===== config.mk =====
export PLATFORM = ihp-sg13g2
export DESIGN_NAME = bp_stream_nbf_loader_rw
export DESIGN_NICKNAME = d
export VERILOG_FILES = /design/src/rtl/bp_stream_nbf_loader_rw.sv
export SDC_FILE = /design/constraint.sdc
export NUM_CORES = 1
export LEC_CHECK = 0
export BUFFER_PORTS_ARGS = -buffer_cell sg13g2_buf_2
export CORE_MARGIN = 20
export CORE_UTILIZATION = 45
export DETAILED_ROUTE_END_ITERATION = 8
export MAX_ROUTING_LAYER = Metal4
export PLACE_DENSITY = 0.74
export SLEW_MARGIN = 20
export SYNTH_ARGS = -nofsm -noshare
export SYNTH_HDL_FRONTEND = slang
export SYNTH_SLANG_ARGS = --single-unit

===== constraint.sdc =====
create_clock -name clk_i -period 1.9 [get_ports clk_i]
set_input_delay 0.38 -clock clk_i [delete_from_list [all_inputs] [get_ports clk_i]]
set_output_delay 0.38 -clock clk_i [all_outputs]
set_load 0.005 [all_outputs]

===== src/rtl/bp_stream_nbf_loader_rw.sv =====
// Stream NBF loader: deserialises NBF packets into AXI-lite writes/reads.
// Optional: BP_STREAM_NBF_LOADER_RESP_CHECK_EN enables sticky resp error.
module bp_stream_nbf_loader_rw #(
  parameter int axil_addr_width_p = 32,
  parameter int axil_data_width_p = 32,
  parameter int stream_data_width_p = 32,
  parameter int nbf_opcode_width_p = 8,
  parameter int nbf_addr_width_p = 40,
  parameter int nbf_data_width_p = 64,
  parameter int max_credits_p = 16
) (
  input  logic clk_i,
  input  logic reset_n_i,
  output logic done_o,
  output logic error_o,
  input  logic stream_v_i,
  input  logic [stream_data_width_p-1:0] stream_data_i,
  output logic stream_ready_o,
  output logic stream_v_o,
  output logic [stream_data_width_p-1:0] stream_data_o,
  input  logic stream_ready_i,
  output logic [axil_addr_width_p-1:0] m_axil_awaddr_o,
  output logic [2:0] m_axil_awprot_o,
  output logic m_axil_awvalid_o,
  input  logic m_axil_awready_i,
  output logic [axil_data_width_p-1:0] m_axil_wdata_o,
  output logic [axil_data_width_p/8-1:0] m_axil_wstrb_o,
  output logic m_axil_wvalid_o,
  input  logic m_axil_wready_i,
  input  logic [1:0] m_axil_bresp_i,
  input  logic m_axil_bvalid_i,
  output logic m_axil_bready_o,
  output logic [axil_addr_width_p-1:0] m_axil_araddr_o,
  output logic [2:0] m_axil_arprot_o,
  output logic m_axil_arvalid_o,
  input  logic m_axil_arready_i,
  input  logic [axil_data_width_p-1:0] m_axil_rdata_i,
  input  logic [1:0] m_axil_rresp_i,
  input  logic m_axil_rvalid_i,
  output logic m_axil_rready_o
);
  localparam int pkt_w_lp =
    nbf_opcode_width_p + nbf_addr_width_p + nbf_data_width_p;
  localparam int sw_lp = stream_data_width_p;
  localparam int flits_lp = (pkt_w_lp + sw_lp - 1) / sw_lp;
  localparam int cnt_w_lp = $clog2(flits_lp + 1);
  localparam int cred_w_lp = $clog2(max_credits_p + 1);
  localparam int strb_w_lp = axil_data_width_p / 8;
  localparam bit wide_lp = (axil_data_width_p == 64);

  typedef enum logic [2:0] {
    e_ready, e_wr_hi, e_rd_addr, e_rd_data, e_rd_out, e_done
  } state_e;

  state_e state_r, state_n;

  logic [flits_lp*sw_lp-1:0] sipo_r;
  logic [cnt_w_lp-1:0] cnt_r;
  logic full, pop, beat_done;
  logic [cred_w_lp-1:0] cred_r;
  logic cred_max, cred_zero;
  logic addr_sent_r, data_sent_r, rd_hi_r;
  logic [63:0] rdata_r;
  logic [63:0] wdata64;
  logic [7:0] wstrb8;
  logic aw_hs, w_hs, b_hs, rd_last, sel_hi;
  logic unused_bits;

  logic [nbf_opcode_width_p-1:0] op;
  logic [nbf_addr_width_p-1:0] nbf_addr;
  logic [nbf_data_width_p-1:0] data;
  logic [axil_addr_width_p-1:0] addr, addr_hi;
  logic is_wr32, is_wr64, is_rd32, is_rd64, is_fence, is_fin;

  assign {op, nbf_addr, data} = sipo_r[pkt_w_lp-1:0];
  assign addr = nbf_addr[axil_addr_width_p-1:0];
  assign addr_hi = addr + axil_addr_width_p'(4);

  assign is_wr32 = (op == nbf_opcode_width_p'(8'h02));
  assign is_wr64 = (op == nbf_opcode_width_p'(8'h03));
  assign is_rd32 = (op == nbf_opcode_width_p'(8'h12));
  assign is_rd64 = (op == nbf_opcode_width_p'(8'h13));
  assign is_fence = (op == nbf_opcode_width_p'(8'hFE));
  assign is_fin = (op == nbf_opcode_width_p'(8'hFF));

  assign full = (cnt_r == cnt_w_lp'(flits_lp));
  assign stream_ready_o = ~full;

  assign cred_max = (cred_r == cred_w_lp'(max_credits_p));
  assign cred_zero = (cred_r == '0);

  assign aw_hs = m_axil_awvalid_o & m_axil_awready_i;
  assign w_hs = m_axil_wvalid_o & m_axil_wready_i;
  assign b_hs = m_axil_bvalid_i;

  assign m_axil_bready_o = 1'b1;
  assign m_axil_awprot_o = 3'b000;
  assign m_axil_arprot_o = 3'b000;
  assign done_o = (state_r == e_done) & cred_zero;

  assign m_axil_awaddr_o = (state_r == e_wr_hi) ? addr_hi : addr;
  assign m_axil_araddr_o = rd_hi_r ? addr_hi : addr;
  assign m_axil_wdata_o = wdata64[axil_data_width_p-1:0];
  assign m_axil_wstrb_o = wstrb8[strb_w_lp-1:0];

  assign rd_last = is_rd32 | rd_hi_r;
  assign sel_hi = wide_lp & (is_rd32 ? addr[2] : rd_hi_r);
  assign stream_data_o = sel_hi ? rdata_r[63:32] : rdata_r[31:0];

  assign unused_bits = ^{sipo_r, wdata64, wstrb8, rdata_r,
                         m_axil_bresp_i, m_axil_rresp_i, nbf_addr};

  // Collect flits into the packet buffer, first flit in the LSBs
  always_ff @(posedge clk_i or negedge reset_n_i) begin
    if (!reset_n_i) begin
      cnt_r <= '0;
      sipo_r <= '0;
    end else if (pop) begin
      cnt_r <= '0;
    end else if (stream_v_i && !full) begin
      for (int k = 0; k < flits_lp; k++)
        if (cnt_r == cnt_w_lp'(k))
          sipo_r[k*sw_lp +: sw_lp] <= stream_data_i;
      cnt_r <= cnt_r + 1'b1;
    end
  end

  // Outstanding-write credits: W adds one, B removes one
  always_ff @(posedge clk_i or negedge reset_n_i) begin
    if (!reset_n_i)
      cred_r <= '0;
    else if (w_hs && !b_hs)
      cred_r <= cred_r + 1'b1;
    else if (!w_hs && b_hs && !cred_zero)
      cred_r <= cred_r - 1'b1;
  end

  // AW and W go out once per beat; both flags drop when the beat ends
  always_ff @(posedge clk_i or negedge reset_n_i) begin
    if (!reset_n_i) begin
      addr_sent_r <= 1'b0;
      data_sent_r <= 1'b0;
    end else if (beat_done) begin
      addr_sent_r <= 1'b0;
      data_sent_r <= 1'b0;
    end else begin
      if (aw_hs) addr_sent_r <= 1'b1;
      if (w_hs) data_sent_r <= 1'b1;
    end
  end

  // Read word tracking and captured read data
  always_ff @(posedge clk_i or negedge reset_n_i) begin
    if (!reset_n_i) begin
      rd_hi_r <= 1'b0;
      rdata_r <= '0;
    end else begin
      if (pop)
        rd_hi_r <= 1'b0;
      else if (state_r == e_rd_out && stream_ready_i)
        rd_hi_r <= 1'b1;
      if (state_r == e_rd_data && m_axil_rvalid_i)
        rdata_r <= 64'(m_axil_rdata_i);
    end
  end

  // Write data/strobe selection for the current beat
  always_comb begin
    wdata64 = {data[31:0], data[31:0]};
    wstrb8 = 8'h0F;
    if (state_r == e_wr_hi) begin
      wdata64 = {data[63:32], data[63:32]};
    end else if (wide_lp && is_wr64) begin
      wdata64 = data[63:0];
      wstrb8 = 8'hFF;
    end else if (wide_lp && addr[2]) begin
      wstrb8 = 8'hF0;
    end
  end

  // State register
  always_ff @(posedge clk_i or negedge reset_n_i) begin
    if (!reset_n_i) state_r <= e_ready;
    else state_r <= state_n;
  end

  // Command sequencing and bus valids
  always_comb begin
    state_n = state_r;
    pop = 1'b0;
    beat_done = 1'b0;
    m_axil_awvalid_o = 1'b0;
    m_axil_wvalid_o = 1'b0;
    m_axil_arvalid_o = 1'b0;
    m_axil_rready_o = 1'b0;
    stream_v_o = 1'b0;
    unique case (state_r)
      e_ready: if (full) begin
        unique case (1'b1)
          is_wr32, is_wr64: begin
            m_axil_awvalid_o = ~addr_sent_r;
            m_axil_wvalid_o = ~data_sent_r & ~cred_max;
            beat_done = (addr_sent_r | m_axil_awready_i)
                      & (data_sent_r | (m_axil_wvalid_o & m_axil_wready_i));
            if (beat_done) begin
              if (is_wr64 && !wide_lp) state_n = e_wr_hi;
              else pop = 1'b1;
            end
          end
          is_rd32, is_rd64: if (cred_zero) state_n = e_rd_addr;
          is_fence, is_fin: if (cred_zero) begin
            pop = 1'b1;
            if (is_fin) state_n = e_done;
          end
          default: pop = 1'b1;
        endcase
      end
      e_wr_hi: begin
        m_axil_awvalid_o = ~addr_sent_r;
        m_axil_wvalid_o = ~data_sent_r & ~cred_max;
        beat_done = (addr_sent_r | m_axil_awready_i)
                  & (data_sent_r | (m_axil_wvalid_o & m_axil_wready_i));
        if (beat_done) begin
          pop = 1'b1;
          state_n = e_ready;
        end
      end
      e_rd_addr: begin
        m_axil_arvalid_o = 1'b1;
        if (m_axil_arready_i) state_n = e_rd_data;
      end
      e_rd_data: begin
        m_axil_rready_o = 1'b1;
        if (m_axil_rvalid_i) state_n = e_rd_out;
      end
      e_rd_out: begin
        stream_v_o = 1'b1;
        if (stream_ready_i) begin
          if (rd_last) begin
            pop = 1'b1;
            state_n = e_ready;
          end else if (!wide_lp) begin
            state_n = e_rd_addr;
          end
        end
      end
      e_done: pop = full;
      default: state_n = e_ready;
    endcase
  end

`ifdef BP_STREAM_NBF_LOADER_RESP_CHECK_EN
  logic err_r;

  // Sticky flag for any non-OKAY write or read response
  always_ff @(posedge clk_i or negedge reset_n_i) begin
    if (!reset_n_i)
      err_r <= 1'b0;
    else if ((b_hs && m_axil_bresp_i != 2'b00)
          || (m_axil_rvalid_i && m_axil_rready_o && m_axil_rresp_i != 2'b00))
      err_r <= 1'b1;
  end

  assign error_o = err_r;
`else
  assign error_o = 1'b0;
`endif

endmodule


==> results.toml <==
[die]
core-area_mm2 = 0.0298
start_util_pct = 46.6
io_pins = 224
die_y_um = 216
taps = 0
num_rows = 45
dieWidth_um = 216
die_area_mm2 = 0.0465

[finish]
areaGrowthSynthToFinish_pct = 28.9
stdcell_count = 975
num_antenna_cells = 0
final_common_cell = "buf_2"
final_cell_mix = "buf_2, mux2_1, dfrbpq_1, buf_1, xnor2_1"
nets = 1044
layout-drive-gt1-share_pct = 33.5

[place]
dp_hpwl_mm = 22.9
dp_cells = 892
finalWeightedCongestion = 0.697
port_buffers = 207

[clock_tree]
clock_latency_ns = 0.37
cts_tree = "done"
cts-root-buf = "buf_8"
cts_made_buffers = 49
cts.sinks = 150
clk_path_buf_depth = 3
ctsHoldBuffers = 0
cts_max_level = 5
clk_pin_slew_worst_paths_ns = 0.03

[worst_setup_path]
arrival_ns = 1.72
r2r_slack_ns = 0.14
endpoint_kind = "primary output"
regToRegEndpoint = "sipo_r[15]$_DFFE_PN0P_"
max_stage_delay_ns = 0.22
r2r_start = "sipo_r[109]$_DFFE_PN0P_"
crit_required_ns = 1.52
cp.depth = 8
crit_fanout = 6
crit_start = "sipo_r[84]$_DFFE_PN0P_"
crit_path_cell_trace = "and3_2 -> nand4_1 -> nor4_2 -> buf_2 -> and2_2 -> nand4_1 -> xnor2_1 -> buf_2"
worstSetupPathType = "reg -> out"
critPathLaunchType = "flip-flop"
ff2ff_path_depth = 8
crit_family = "simple AND/OR/NAND/NOR gates"
slowest_stage = "dfrbpq_1"
critical_path_buf_inv_count = 2

[global_route]
grt_util_all_layers_pct = 11.6
grt.overflow.total = 0
antenna_found_initial = 0
grt_max_degree = 17
grt_pass1_wl_mm = 44.1
first_global_vias = 6228

[drt]
vias_per_cell = 5.82
detailroute.wirelength.metal3_mm = 12.5
topRoutingLayerUsed = "Metal4"
wl_mm = 29.3
drc = 0
via_count = 5678
wl_metal2_mm = 16.5
ant_nets = 0
drtPass1Iterations = 4
drtIter0Drc = 178
wl_metal4_um = 298
wl_per_cell_um = 30.1

[run]
cap_violations = 0

[logic_synthesis]
ys_seq_area_share_pct = 52.9
synth_seq_cells = 150
syn_area_mm2 = 0.0139
synth_area_per_cell_um2 = 21.4
yosys_warnings = 1
synth_ff_type = "dfrbpq_1"
yosysUniqueCellTypes = 33
post_synth_inst_count = 648

[run_status]
status = "complete, but fails checks"
violations = "fanout limit, setup timing"

[timing]
drv_slew = 0
setup_violations = 43
fmax_mhz = 475
fin_crit_sh_pct = 111
worst_pin_slew_ns = 0.339
rsz0062_at_grt = "true"
relSlewSlack_pct = 86.5
tns_ns = -4.48
timing.final.ws_setup_ns = -0.205
drv_fanout = 1
fin_skew_ns = 0.00401
period_minus_slack_ns = 2.10
hold_viol = 0

[worst_hold_path]
holdPathEnd = "rdata_r[28]$_DFFE_PN0P_"
hp-class = "in -> reg"
hold_start = "m_axil_rdata_i[28]"
whs_path_depth = 2

[power]
p_int_w = 0.0104
netSwitchingFraction_pct = 22.1
ir_drop_v = 0.0185
p_per_area_mw_per_mm2 = 743
clock_power_share_pct = 27.0
netSwitchingPower_w = 0.00294
seq_power_share_pct = 49.1
leakage_nw = 887
comb_power_share_pct = 23.9
power_w = 0.0133
Yosys cell counts, types with 14 or more instances:
cell type / n / area share (%)
and2_1: 17 / 1.1
buf_2: 14 / 0.91
nor2_1: 16 / 0.84
dfrbpq_1: 150 / 53
xnor2_1: 51 / 5.3
xor2_1: 14 / 1.5
nand2_1: 36 / 1.9
nand4_1: 24 / 1.9
mux2_1: 173 / 23
nand3_1: 22 / 1.4
buf_1: 40 / 2.1
per-stage QoR:
step	hold slack (ns)	util, %	area, um^2	setup slack, ns
after detailed placement	0.292	53.4	15900	0.0181
after floorplan	0.272	-	14000	0.220
final	0.200	60.1	17900	-0.205
after global placement	0.290	53.4	15900	0.0278
after global routing	0.168	60.1	17900	-0.359
after CTS	0.174	59.6	17800	-0.237
area by class of cell:
type	instances	area, um^2
clock buffer	49	1500
tie	12	87.1
clock inverter	10	54.4
inverter	8	43.5
sequential	150	7350
multi-input combinational	419	5890
timing repair buffer	327	2970
fill	1502	11900
registers in the layout, summed over array words and instances (netlist names):
| name | flops |
|---|---|
| data_sent_r | 1 |
| cred_r | 5 |
| rdata_r | 32 |
| rd_hi_r | 1 |
| cnt_r | 3 |
| addr_sent_r | 1 |
| sipo_r | 104 |
| state_r | 3 |
worst reg2reg max path: cells and delay by family, from the launching register on:
kind	cells	stage delay (ns)
AOI/OAI and AO/OA	1	0.19
buffers and inverters	2	0.39
DFF	1	0.21
muxes	2	0.37
and+or+nand+nor	3	0.49
what timing repair did:
item	in CTS	in global routing
setup endpoints to repair	70	66
pin swaps	22	11
gates resized for setup	38	14
setup buffers	12	12
power by group through the flow:
stage	combinational [W]	clock, W	sequential (W)
3_3_place_gp	0.00315	0	0.00653
6_report	0.00318	0.00359	0.00653
4_1_cts	0.00322	0.00362	0.00653
2_1_floorplan	0.00215	0	0.00631
3_5_place_dp	0.00319	0	0.00655
5_1_grt	0.00350	0.00378	0.00665
worst max-delay path by stage:
stage	endpoint	slack, ns
2_1_floorplan	m_axil_araddr_o[27]	0.22
3_3_place_gp	m_axil_araddr_o[28]	0.03
3_5_place_dp	m_axil_araddr_o[28]	0.02
4_1_cts	m_axil_awaddr_o[27]	-0.24
5_1_grt	m_axil_awaddr_o[27]	-0.36
6_report	m_axil_araddr_o[27]	-0.20
cell families (layout without fill, tap and decap cells):
kind of cell	after synthesis	count (layout)	share of synthesized area [%]
multiplexers	173	173	22.6
other	2	12	0.104
XOR/XNOR	65	65	6.79
AO/OA/AOI/OAI	27	27	2.04
buffers and inverters	77	394	5.34
AND/OR/NAND/NOR	154	154	10.3
flip-flops	150	150	52.9
metal layers:
layer | vias up | track usage [%]
Metal1 | 2984 | -
Metal2 | 2636 | 21.4
Metal3 | 58 | 12.9
Metal4 | 0 | 0
Metal5 | - | -
Power figures use the tool's default switching activity.
